**src/rtl/reg_file_param.sv**
```systemverilog
// Parametrised WIDTH x DEPTH register file: one write port, two combinational read ports,
// optional write-to-read bypass, optional hardwired-zero entry 0, sequenced clear sweep.
module reg_file_param #(
    parameter int WIDTH    = 8,
    parameter int DEPTH    = 8,
    parameter int ADDR_W   = 3,
    parameter int BYPASS   = 1,
    parameter int ZERO_REG = 0
) (
    input  logic              CLK,
    input  logic              RESET,
    input  logic [WIDTH-1:0]  IN,
    input  logic [ADDR_W-1:0] INADDRESS,
    input  logic              WRITE,
    input  logic [ADDR_W-1:0] OUT1ADDRESS,
    input  logic [ADDR_W-1:0] OUT2ADDRESS,
    output logic [WIDTH-1:0]  OUT1,
    output logic [WIDTH-1:0]  OUT2,
    input  logic              CLEAR,
    output logic              BUSY,
    output logic              WR_ERR
);

    localparam logic [0:0] ST_IDLE  = 1'b0;
    localparam logic [0:0] ST_SWEEP = 1'b1;

    localparam logic [ADDR_W-1:0] LAST_IDX = ADDR_W'(DEPTH - 1);
    localparam logic [ADDR_W:0]   DEPTH_X  = (ADDR_W + 1)'(DEPTH);

    logic [0:0]        state_q, state_d;
    logic [ADDR_W-1:0] ptr_q, ptr_d;
    logic              wr_err_q, wr_err_d;
    logic [WIDTH-1:0]  mem_q [DEPTH];
    logic [WIDTH-1:0]  mem_d [DEPTH];

    logic idle_wr;
    logic wr_in_range;
    logic wr_zero_hit;
    logic wr_accept;
    logic rd1_in_range;
    logic rd2_in_range;

    assign idle_wr      = WRITE && (state_q == ST_IDLE) && !CLEAR;
    assign wr_in_range  = {1'b0, INADDRESS} < DEPTH_X;
    assign rd1_in_range = {1'b0, OUT1ADDRESS} < DEPTH_X;
    assign rd2_in_range = {1'b0, OUT2ADDRESS} < DEPTH_X;
    assign wr_zero_hit  = (ZERO_REG != 0) && (INADDRESS == '0);
    assign wr_accept    = idle_wr && wr_in_range && !wr_zero_hit;

    always_comb begin
        state_d  = state_q;
        ptr_d    = ptr_q;
        // Zero-register writes are dropped silently, so they do not count as rejections.
        wr_err_d = WRITE && !(idle_wr && wr_in_range);
        mem_d    = mem_q;

        case (state_q)
            ST_IDLE: begin
                if (CLEAR) begin
                    state_d = ST_SWEEP;
                    ptr_d   = '0;
                end
            end
            default: begin
                if (ptr_q == LAST_IDX) begin
                    state_d = ST_IDLE;
                    ptr_d   = '0;
                end else begin
                    ptr_d = ptr_q + 1'b1;
                end
            end
        endcase

        for (int unsigned i = 0; i < DEPTH; i++) begin
            if (wr_accept && (INADDRESS == ADDR_W'(i))) begin
                mem_d[i] = IN;
            end
            if ((state_q == ST_SWEEP) && (ptr_q == ADDR_W'(i))) begin
                mem_d[i] = '0;
            end
        end
    end

    always_ff @(posedge CLK or negedge RESET) begin
        if (!RESET) begin
            state_q  <= ST_IDLE;
            ptr_q    <= '0;
            wr_err_q <= 1'b0;
            for (int unsigned i = 0; i < DEPTH; i++) begin
                mem_q[i] <= '0;
            end
        end else begin
            state_q  <= state_d;
            ptr_q    <= ptr_d;
            wr_err_q <= wr_err_d;
            for (int unsigned i = 0; i < DEPTH; i++) begin
                mem_q[i] <= mem_d[i];
            end
        end
    end

    // Later assignments override earlier ones, giving range > zero-reg > bypass > storage.
    always_comb begin
        OUT1 = '0;
        OUT2 = '0;
        for (int unsigned i = 0; i < DEPTH; i++) begin
            if (OUT1ADDRESS == ADDR_W'(i)) begin
                OUT1 = mem_q[i];
            end
            if (OUT2ADDRESS == ADDR_W'(i)) begin
                OUT2 = mem_q[i];
            end
        end
        if ((BYPASS != 0) && idle_wr && (OUT1ADDRESS == INADDRESS)) begin
            OUT1 = IN;
        end
        if ((BYPASS != 0) && idle_wr && (OUT2ADDRESS == INADDRESS)) begin
            OUT2 = IN;
        end
        if ((ZERO_REG != 0) && (OUT1ADDRESS == '0)) begin
            OUT1 = '0;
        end
        if ((ZERO_REG != 0) && (OUT2ADDRESS == '0)) begin
            OUT2 = '0;
        end
        if (!rd1_in_range) begin
            OUT1 = '0;
        end
        if (!rd2_in_range) begin
            OUT2 = '0;
        end
    end

    assign BUSY   = (state_q == ST_SWEEP);
    assign WR_ERR = wr_err_q;

endmodule
```
**config.mk**
```make
export PLATFORM = ihp-sg13g2
export DESIGN_NAME = reg_file_param
export DESIGN_NICKNAME = d
export VERILOG_FILES = /design/src/rtl/reg_file_param.sv
export SDC_FILE = /design/constraint.sdc
export NUM_CORES = 1
export LEC_CHECK = 0
export ABC_AREA = 0
export ABC_CLOCK_PERIOD_IN_PS = 2200
export BUFFER_PORTS_ARGS = -buffer_cell sg13g2_buf_1
export CAP_MARGIN = 20
export CORE_ASPECT_RATIO = 0.7
export CORE_MARGIN = 20
export CORE_UTILIZATION = 65
export CTS_BUF_LIST = sg13g2_buf_2 sg13g2_buf_4 sg13g2_buf_8
export DETAILED_ROUTE_END_ITERATION = 16
export PLACE_DENSITY_LB_ADDON = 0.05
export REMOVE_ABC_BUFFERS = 1
export SETUP_SLACK_MARGIN = 0.15
export SYNTH_ARGS = -nofsm -noshare
export SYNTH_HDL_FRONTEND = slang
export SYNTH_SLANG_ARGS = --single-unit
```
**constraint.sdc**
```tcl
create_clock -name CLK -period 2.2 [get_ports CLK]
set_input_delay 0.44 -clock CLK [delete_from_list [all_inputs] [get_ports CLK]]
set_output_delay 0.44 -clock CLK [all_outputs]
set_load 0.02 [all_outputs]
```
==> impl_metrics.toml, run 1 <==
[floorplan]
fp.coreArea_um2 = 11500
floorplan.initialDensity_pct = 69.7
tapcell.inserted = 0
floorplan_die_area_um2 = 23000
die_x_um = 173
die_height_um = 133
number_of_standard_cell_rows_in_the_floorplan = 23
num_io_pins = 39

[global_route]
grtUsagemetal4_pct = 0.422
gr-usage-metal2_pct = 25.7
wire_length_of_the_first_global_routing_pass_mm = 26.8
first_global_vias = 3781
groute.layer.metal3.usage_pct = 16.5
globalRouteOverflowTotal = 0
maximum_number_of_pins_on_one_net_before_global_route_repair = 17
grt_antenna_before_repair = 0
grt_util_all_layers_pct = 10.4
grt_busiest_layer = "Metal2"

[clock_network]
clock_path_buffers = 2
cts_made_buffers = 17
tritoncts_num_sinks = 69
cts_root_buf = "sg13g2_buf_4"
clk-insertion-delay-late_ns = 0.34
cts_tree = "built"
cts_htree_levels = 4
path_clk_slew_ns = 0.03

[yosys]
synth_area_um2 = 8030
synthesis_warnings = 1
synth_top_cells_by_area = "sg13g2_dfrbpq_1 42%, sg13g2_nand2_1 12%, sg13g2_mux4_1 11%"
synthesis.instances = 479
ys_seq_area_share_pct = 42.1
synth.ff_latch_count = 69
mean_area_per_synthesized_cell_um2 = 16.8
post_synth_num_cell_types = 31
yosys.area.top_type = "sg13g2_dfrbpq_1"
synth_ff_type = "sg13g2_dfrbpq_1"
post-synth-top-area-fraction_pct = 42.1

[final_layout]
final_layout_size_suffix_gt1_share_pct = 6.19
n_antenna_cell = 0
final_common_cell = "sg13g2_nand2_1"
final_cell_mix = "135 x sg13g2_nand2_1, 80 x sg13g2_buf_1, 69 x sg13g2_dfrbpq_1"
nets = 561
layout-area-overhead-vs-synth_pct = 8.43
final_core_util_pct = 75.6

[sta]
slew-limit-headroom_pct = 71.7
fin_ws_ns = 0.210
number_of_max_fanout_violations_in_the_final_report = 1
rsz0062_at_grt = "false"
final_cycle_share_pct = 90.5
timing.clock.skew_ns = 0.00486
slew_violations = 0
time_the_final_worst_path_needs_with_i_o_delays_and_setup_ns = 1.99
tightest_slew_ns = 0.709
maxClockFrequency_ghz = 0.502
hold_fails_final_rpt = 0
setup_total_negative_slack_ns = 0
setup_viol = 0

[setup_path]
path_cells = "buf_1, buf_1, mux4_1, mux2_1, mux2_1, buf_1"
cp.arrival_ns = 1.55
cp_slowest_cell = "sg13g2_mux4_1"
cp_top_family = "buffers and inverters"
crit_path_max_fanout = 8
r2r_start = "BUSY$_DFF_PN0_"
cp_common_cell = "sg13g2_buf_1"
r2r_setup_slack_ns = 0.54
timing.critical_path.slowest_cell_delay_ns = 0.28
timing.critical_path.buf_inv = 3
critPathLaunchType = "primary input"
endpoint_of_the_worst_register_to_register_path = "mem_q[42]$_DFFE_PN0P_"
crit_type = "primary input to output port"
worstRegToRegCells = 6
end_kind = "output port"
data_required_time_of_the_critical_path_ns = 1.76

[power]
power.total_uw = 3730
pwr-share-clk_pct = 25.2
combPwrFrac_pct = 18.4
p_sw_uw = 890
internal-power_uw = 2840
vdd.ir_drop.worst_mv = 6.12
power_per_cell_area_nw_per_um2 = 429
share_of_total_power_in_sequential_cells_pct = 56.4
leakagePower_uw = 0.226
switching_share_pct = 23.8

[place]
globalplace.congestion = 0.523
pre_cts_slack_ns = 0.210
io_buffer_count = 38
hpwl_mm = 13.9

[outcome]
failed_checks = "fanout limit"
outcome = "finished, violations left"

[route]
drtPass1Iterations = 4
drtAntennaViolNets = 0
avgRoutedWirePerCell_um = 31.8
detail_route.iter0.violations = 312
drt_wl_total_mm = 17.5
route.vias.total = 3892
vias_per_cell = 7.09
drc_errors_left = 0

[flow_run]
maxCapViolations = 0

[hold_path]
hold-path-cell-count = 2
timing.hold.worst_endpoint = "mem_q[54]$_DFFE_PN0P_"
min_from = "mem_q[54]$_DFFE_PN0P_"
hold_class = "register to register"
-- logic make-up (layout without fill, tap and decap cells) --
kind of cell,Yosys count,after routing,share of synthesized area (%)
buffers and inverters,58,128,6.62
DFF,69,69,42.1
xor gates and xnor gates,8,8,1.45
and+or+nand+nor,198,198,20.3
muxes,60,60,19.3
AOI/OAI and AO/OA,86,86,10.2
-- synthesized netlist by cell type, types with 3 or more instances --
library cell and instances:
sg13g2_nand2_1 135, sg13g2_dfrbpq_1 69, sg13g2_a21oi_1 67, sg13g2_mux2_1 37, sg13g2_mux4_1 23, sg13g2_buf_2 21, sg13g2_buf_1 19, sg13g2_nor2_1 13
sg13g2_inv_1 10, sg13g2_a22oi_1 8, sg13g2_and2_1 8, sg13g2_nand4_1 8, sg13g2_and4_1 7, sg13g2_nand2b_1 7, sg13g2_nor2b_1 7, sg13g2_o21ai_1 6
sg13g2_xor2_1 6, sg13g2_buf_4 5, sg13g2_nand3_1 4, sg13g2_a221oi_1 3, sg13g2_nor4_2 3
-- stage by stage --
step	cells	hold slack, ns	instance area [um2]
final	549	0.314	8700
after global routing	549	0.326	8700
after CTS	549	0.313	8690
after detailed placement	521	0.304	8240
after global placement	521	0.299	8240
after floorplan	432	0.285	7560
-- power groups by stage --
| stage | logic (uW) | clock network (uW) | registers [uW] |
|---|---|---|---|
| detailed placement | 679 | 0 | 2120 |
| global route | 747 | 1000 | 2120 |
| CTS | 681 | 944 | 2100 |
| floorplan | 438 | 0 | 2080 |
| finish | 687 | 941 | 2110 |
| global placement | 655 | 0 | 2120 |
-- routing by layer --
metal	routed length [um]	share of wire, %
Metal3	8100	46
Metal2	8250	47
Metal5	31	0.18
Metal4	1100	6.3
-- sequential cells by signal, summed over array words and instances (netlist names) --
| signal | flops |
|---|---|
| mem_q | 64 |
| ptr_q | 3 |
| BUSY | 1 |
| WR_ERR | 1 |
-- tightest hold or removal path: stages (launching register included) --
cell	delay (ns)
sg13g2_dfrbpq_1	0.19
sg13g2_nand2_1	0.04
sg13g2_a21oi_1	0.05
-- what timing repair did --
| action | CTS | global route |
|---|---|---|
| setup endpoints to repair | 6 | 15 |
| setup buffers | 0 | 0 |
| pin swaps | 0 | 2 |
| gates resized for setup | 1 | 3 |
| hold buffers | 0 | 0 |
-- layout make-up --
type | count | area (um2)
Inverter | 11 | 61.7
Sequential cell | 69 | 3380
Multi-Input combinational cell | 352 | 4120
Fill cell | 487 | 2810
Clock inverter | 11 | 59.9
Timing Repair Buffer | 89 | 693
Clock buffer | 17 | 392
-- worst max-delay path by stage --
stage	from	end	slack (ns)	cells after the start
4_1_cts	BUSY$_DFF_PN0_	OUT1[7]	0.20	5
3_5_place_dp	OUT1ADDRESS[2]	OUT1[5]	0.21	9
2_1_floorplan	CLEAR	OUT2[0]	0.46	4
5_1_grt	BUSY$_DFF_PN0_	OUT1[7]	0.15	5
3_3_place_gp	OUT1ADDRESS[2]	OUT1[7]	0.25	6
6_report	OUT2ADDRESS[2]	OUT2[1]	0.21	6
Power figures use the tool's default switching activity.
==> run 2, diff against run 1 <==
--- a/config.mk
+++ b/config.mk
@@ -6,12 +6,12 @@
 export NUM_CORES = 1
 export LEC_CHECK = 0
 export ABC_AREA = 0
-export ABC_CLOCK_PERIOD_IN_PS = 2200
+export ABC_CLOCK_PERIOD_IN_PS = 1850
 export BUFFER_PORTS_ARGS = -buffer_cell sg13g2_buf_1
 export CAP_MARGIN = 20
 export CORE_ASPECT_RATIO = 0.7
 export CORE_MARGIN = 20
-export CORE_UTILIZATION = 65
+export CORE_UTILIZATION = 62
 export CTS_BUF_LIST = sg13g2_buf_2 sg13g2_buf_4 sg13g2_buf_8
 export DETAILED_ROUTE_END_ITERATION = 16
 export PLACE_DENSITY_LB_ADDON = 0.05
==> constraint.sdc (replaced) <==
create_clock -name CLK -period 1.85 [get_ports CLK]
set_input_delay 0.37 -clock CLK [delete_from_list [all_inputs] [get_ports CLK]]
set_output_delay 0.37 -clock CLK [all_outputs]
set_load 0.02 [all_outputs]
==> impl_metrics.toml, run 2 (synthesized netlist as in run 1, its figures left out) <==
[clock_network]
clock_path_buffers = 2
path_clk_slew_ns = 0.03
cts_tree = "built"
clk-insertion-delay-late_ns = 0.34
cts_root_buf = "sg13g2_buf_4"
cts_made_buffers = 17
tritoncts_num_sinks = 69
cts_htree_levels = 4

[final_layout]
final_common_cell = "sg13g2_nand2_1"
largest_regs = "mem_q (64), ptr_q (3)"
nets = 582
largest-register = "mem_q"
final_layout_size_suffix_gt1_share_pct = 11.8
layout-area-overhead-vs-synth_pct = 14.0
largest_register_ff_count = 64
final_cell_mix = "135 x sg13g2_nand2_1, 70 x sg13g2_buf_1, 68 x sg13g2_dfrbpq_1"
final_core_util_pct = 74.5
n_antenna_cell = 0

[sta]
setup_viol = 0
time_the_final_worst_path_needs_with_i_o_delays_and_setup_ns = 1.75
tightest_slew_ns = 0.628
hold_fails_final_rpt = 0
number_of_max_fanout_violations_in_the_final_report = 1
maxClockFrequency_ghz = 0.572
rsz0062_at_grt = "true"
slew-limit-headroom_pct = 75.0
setup_total_negative_slack_ns = 0
timing.clock.skew_ns = 0.00249
final_cycle_share_pct = 94.5
slew_violations = 0

[floorplan]
die_height_um = 135
tapcell.inserted = 0
number_of_standard_cell_rows_in_the_floorplan = 24
floorplan.initialDensity_pct = 65.4
num_io_pins = 39
die_x_um = 176
floorplan_die_area_um2 = 23800
fp.coreArea_um2 = 12300

[route]
avgRoutedWirePerCell_um = 34.5
vias_per_cell = 7.13
route.metal4.wl_mm = 1.16
wirelength_metal2_mm = 8.78
drc_errors_left = 0
route.vias.total = 4066
drt_wl_total_mm = 19.7
drtPass1Iterations = 4
metal3RoutedLength_mm = 9.72
detail_route.iter0.violations = 391
drtAntennaViolNets = 0

[global_route]
first_global_vias = 3947
grt_antenna_before_repair = 0
globalRouteOverflowTotal = 0
wire_length_of_the_first_global_routing_pass_mm = 29.4
maximum_number_of_pins_on_one_net_before_global_route_repair = 17
grt_util_all_layers_pct = 11.3

[power]
power.total_uw = 4540
leakagePower_uw = 0.252
power_per_cell_area_nw_per_um2 = 497
vdd.ir_drop.worst_mv = 8.59

[hold_path]
hold_class = "primary input to register"

[setup_path]
data_required_time_of_the_critical_path_ns = 1.48
crit_type = "primary input to output port"
critPathLaunchType = "primary input"
crit_path_max_fanout = 7
end_kind = "output port"
cp.arrival_ns = 1.38

[place]
io_buffer_count = 38
globalplace.congestion = 0.500
hpwl_mm = 14.2

[outcome]
failed_checks = "fanout limit"
outcome = "finished, violations left"

[flow_run]
maxCapViolations = 0
[run 2: cell count changes in the layout (fill, tap and decap cells not counted), sizes merged]
cell	before	now
buf	106	127
[run 2: routing by layer]
metal	part of all wire (%)	GRT usage [%]	vias up
Metal5	0	0	-
Metal4	5.9	0.393	0
Metal3	49	19.9	211
Metal2	45	25.8	1937
Metal1	-	-	1918
[run 2: critical path, stage by stage]
cell,delay (ns)
sg13g2_buf_1,0.15
sg13g2_xor2_1,0.13
sg13g2_nor4_2,0.19
sg13g2_and2_2,0.18
sg13g2_buf_8,0.09
sg13g2_mux2_1,0.18
sg13g2_buf_8,0.09
[run 2: power by group]
group / internal, uW / total [uW] / switching, uW
registers: 2350 / 2490 / 136
clock network: 670 / 1110 / 443
logic: 424 / 943 / 519
[run 2: final timing paths]
path,slack [ns],cells after the start,endpoint,startpoint
worst max-delay path,0.10,7,OUT1[7],INADDRESS[1]
worst min-delay path,0.28,3,mem_q[5]$_DFFE_PN0P_,IN[5]
worst max register to register,0.24,8,mem_q[2]$_DFFE_PN0P_,BUSY$_DFF_PN0_
worst min register to register,0.32,2,mem_q[34]$_DFFE_PN0P_,mem_q[34]$_DFFE_PN0P_
max in group asynchronous,1.07,3,mem_q[38]$_DFFE_PN0P_,RESET
min in group asynchronous,0.33,1,mem_q[15]$_DFFE_PN0P_,RESET
[run 2: cell type report]
type                    instances  area (um2)
multi-input cells             352        4120
repair buffers                110        1140
clock buffers                  17         392
flip-flops and latches         69        3380
inverters                      11        63.5
clock inverters                11        59.9
fillers                       540        3130
[run 2: repair_timing]
action | in CTS | in global routing
resized for setup | 22 | 17
hold buffers | 0 | 0
cloned | 0 | 0
pin swaps | 5 | 3
setup endpoints to repair | 16 | 24
setup buffers | 5 | 3
[run 2: per-stage QoR]
stage	area [um2]	hold slack, ns	setup slack (ns)	cells
after global placement	8450	0.298	0.0562	534
final	9150	0.279	0.101	570
after detailed placement	8450	0.301	0.0351	534
after CTS	9040	0.275	0.116	567
after floorplan	7560	0.285	0.246	432
after global routing	9150	0.290	0.0547	570
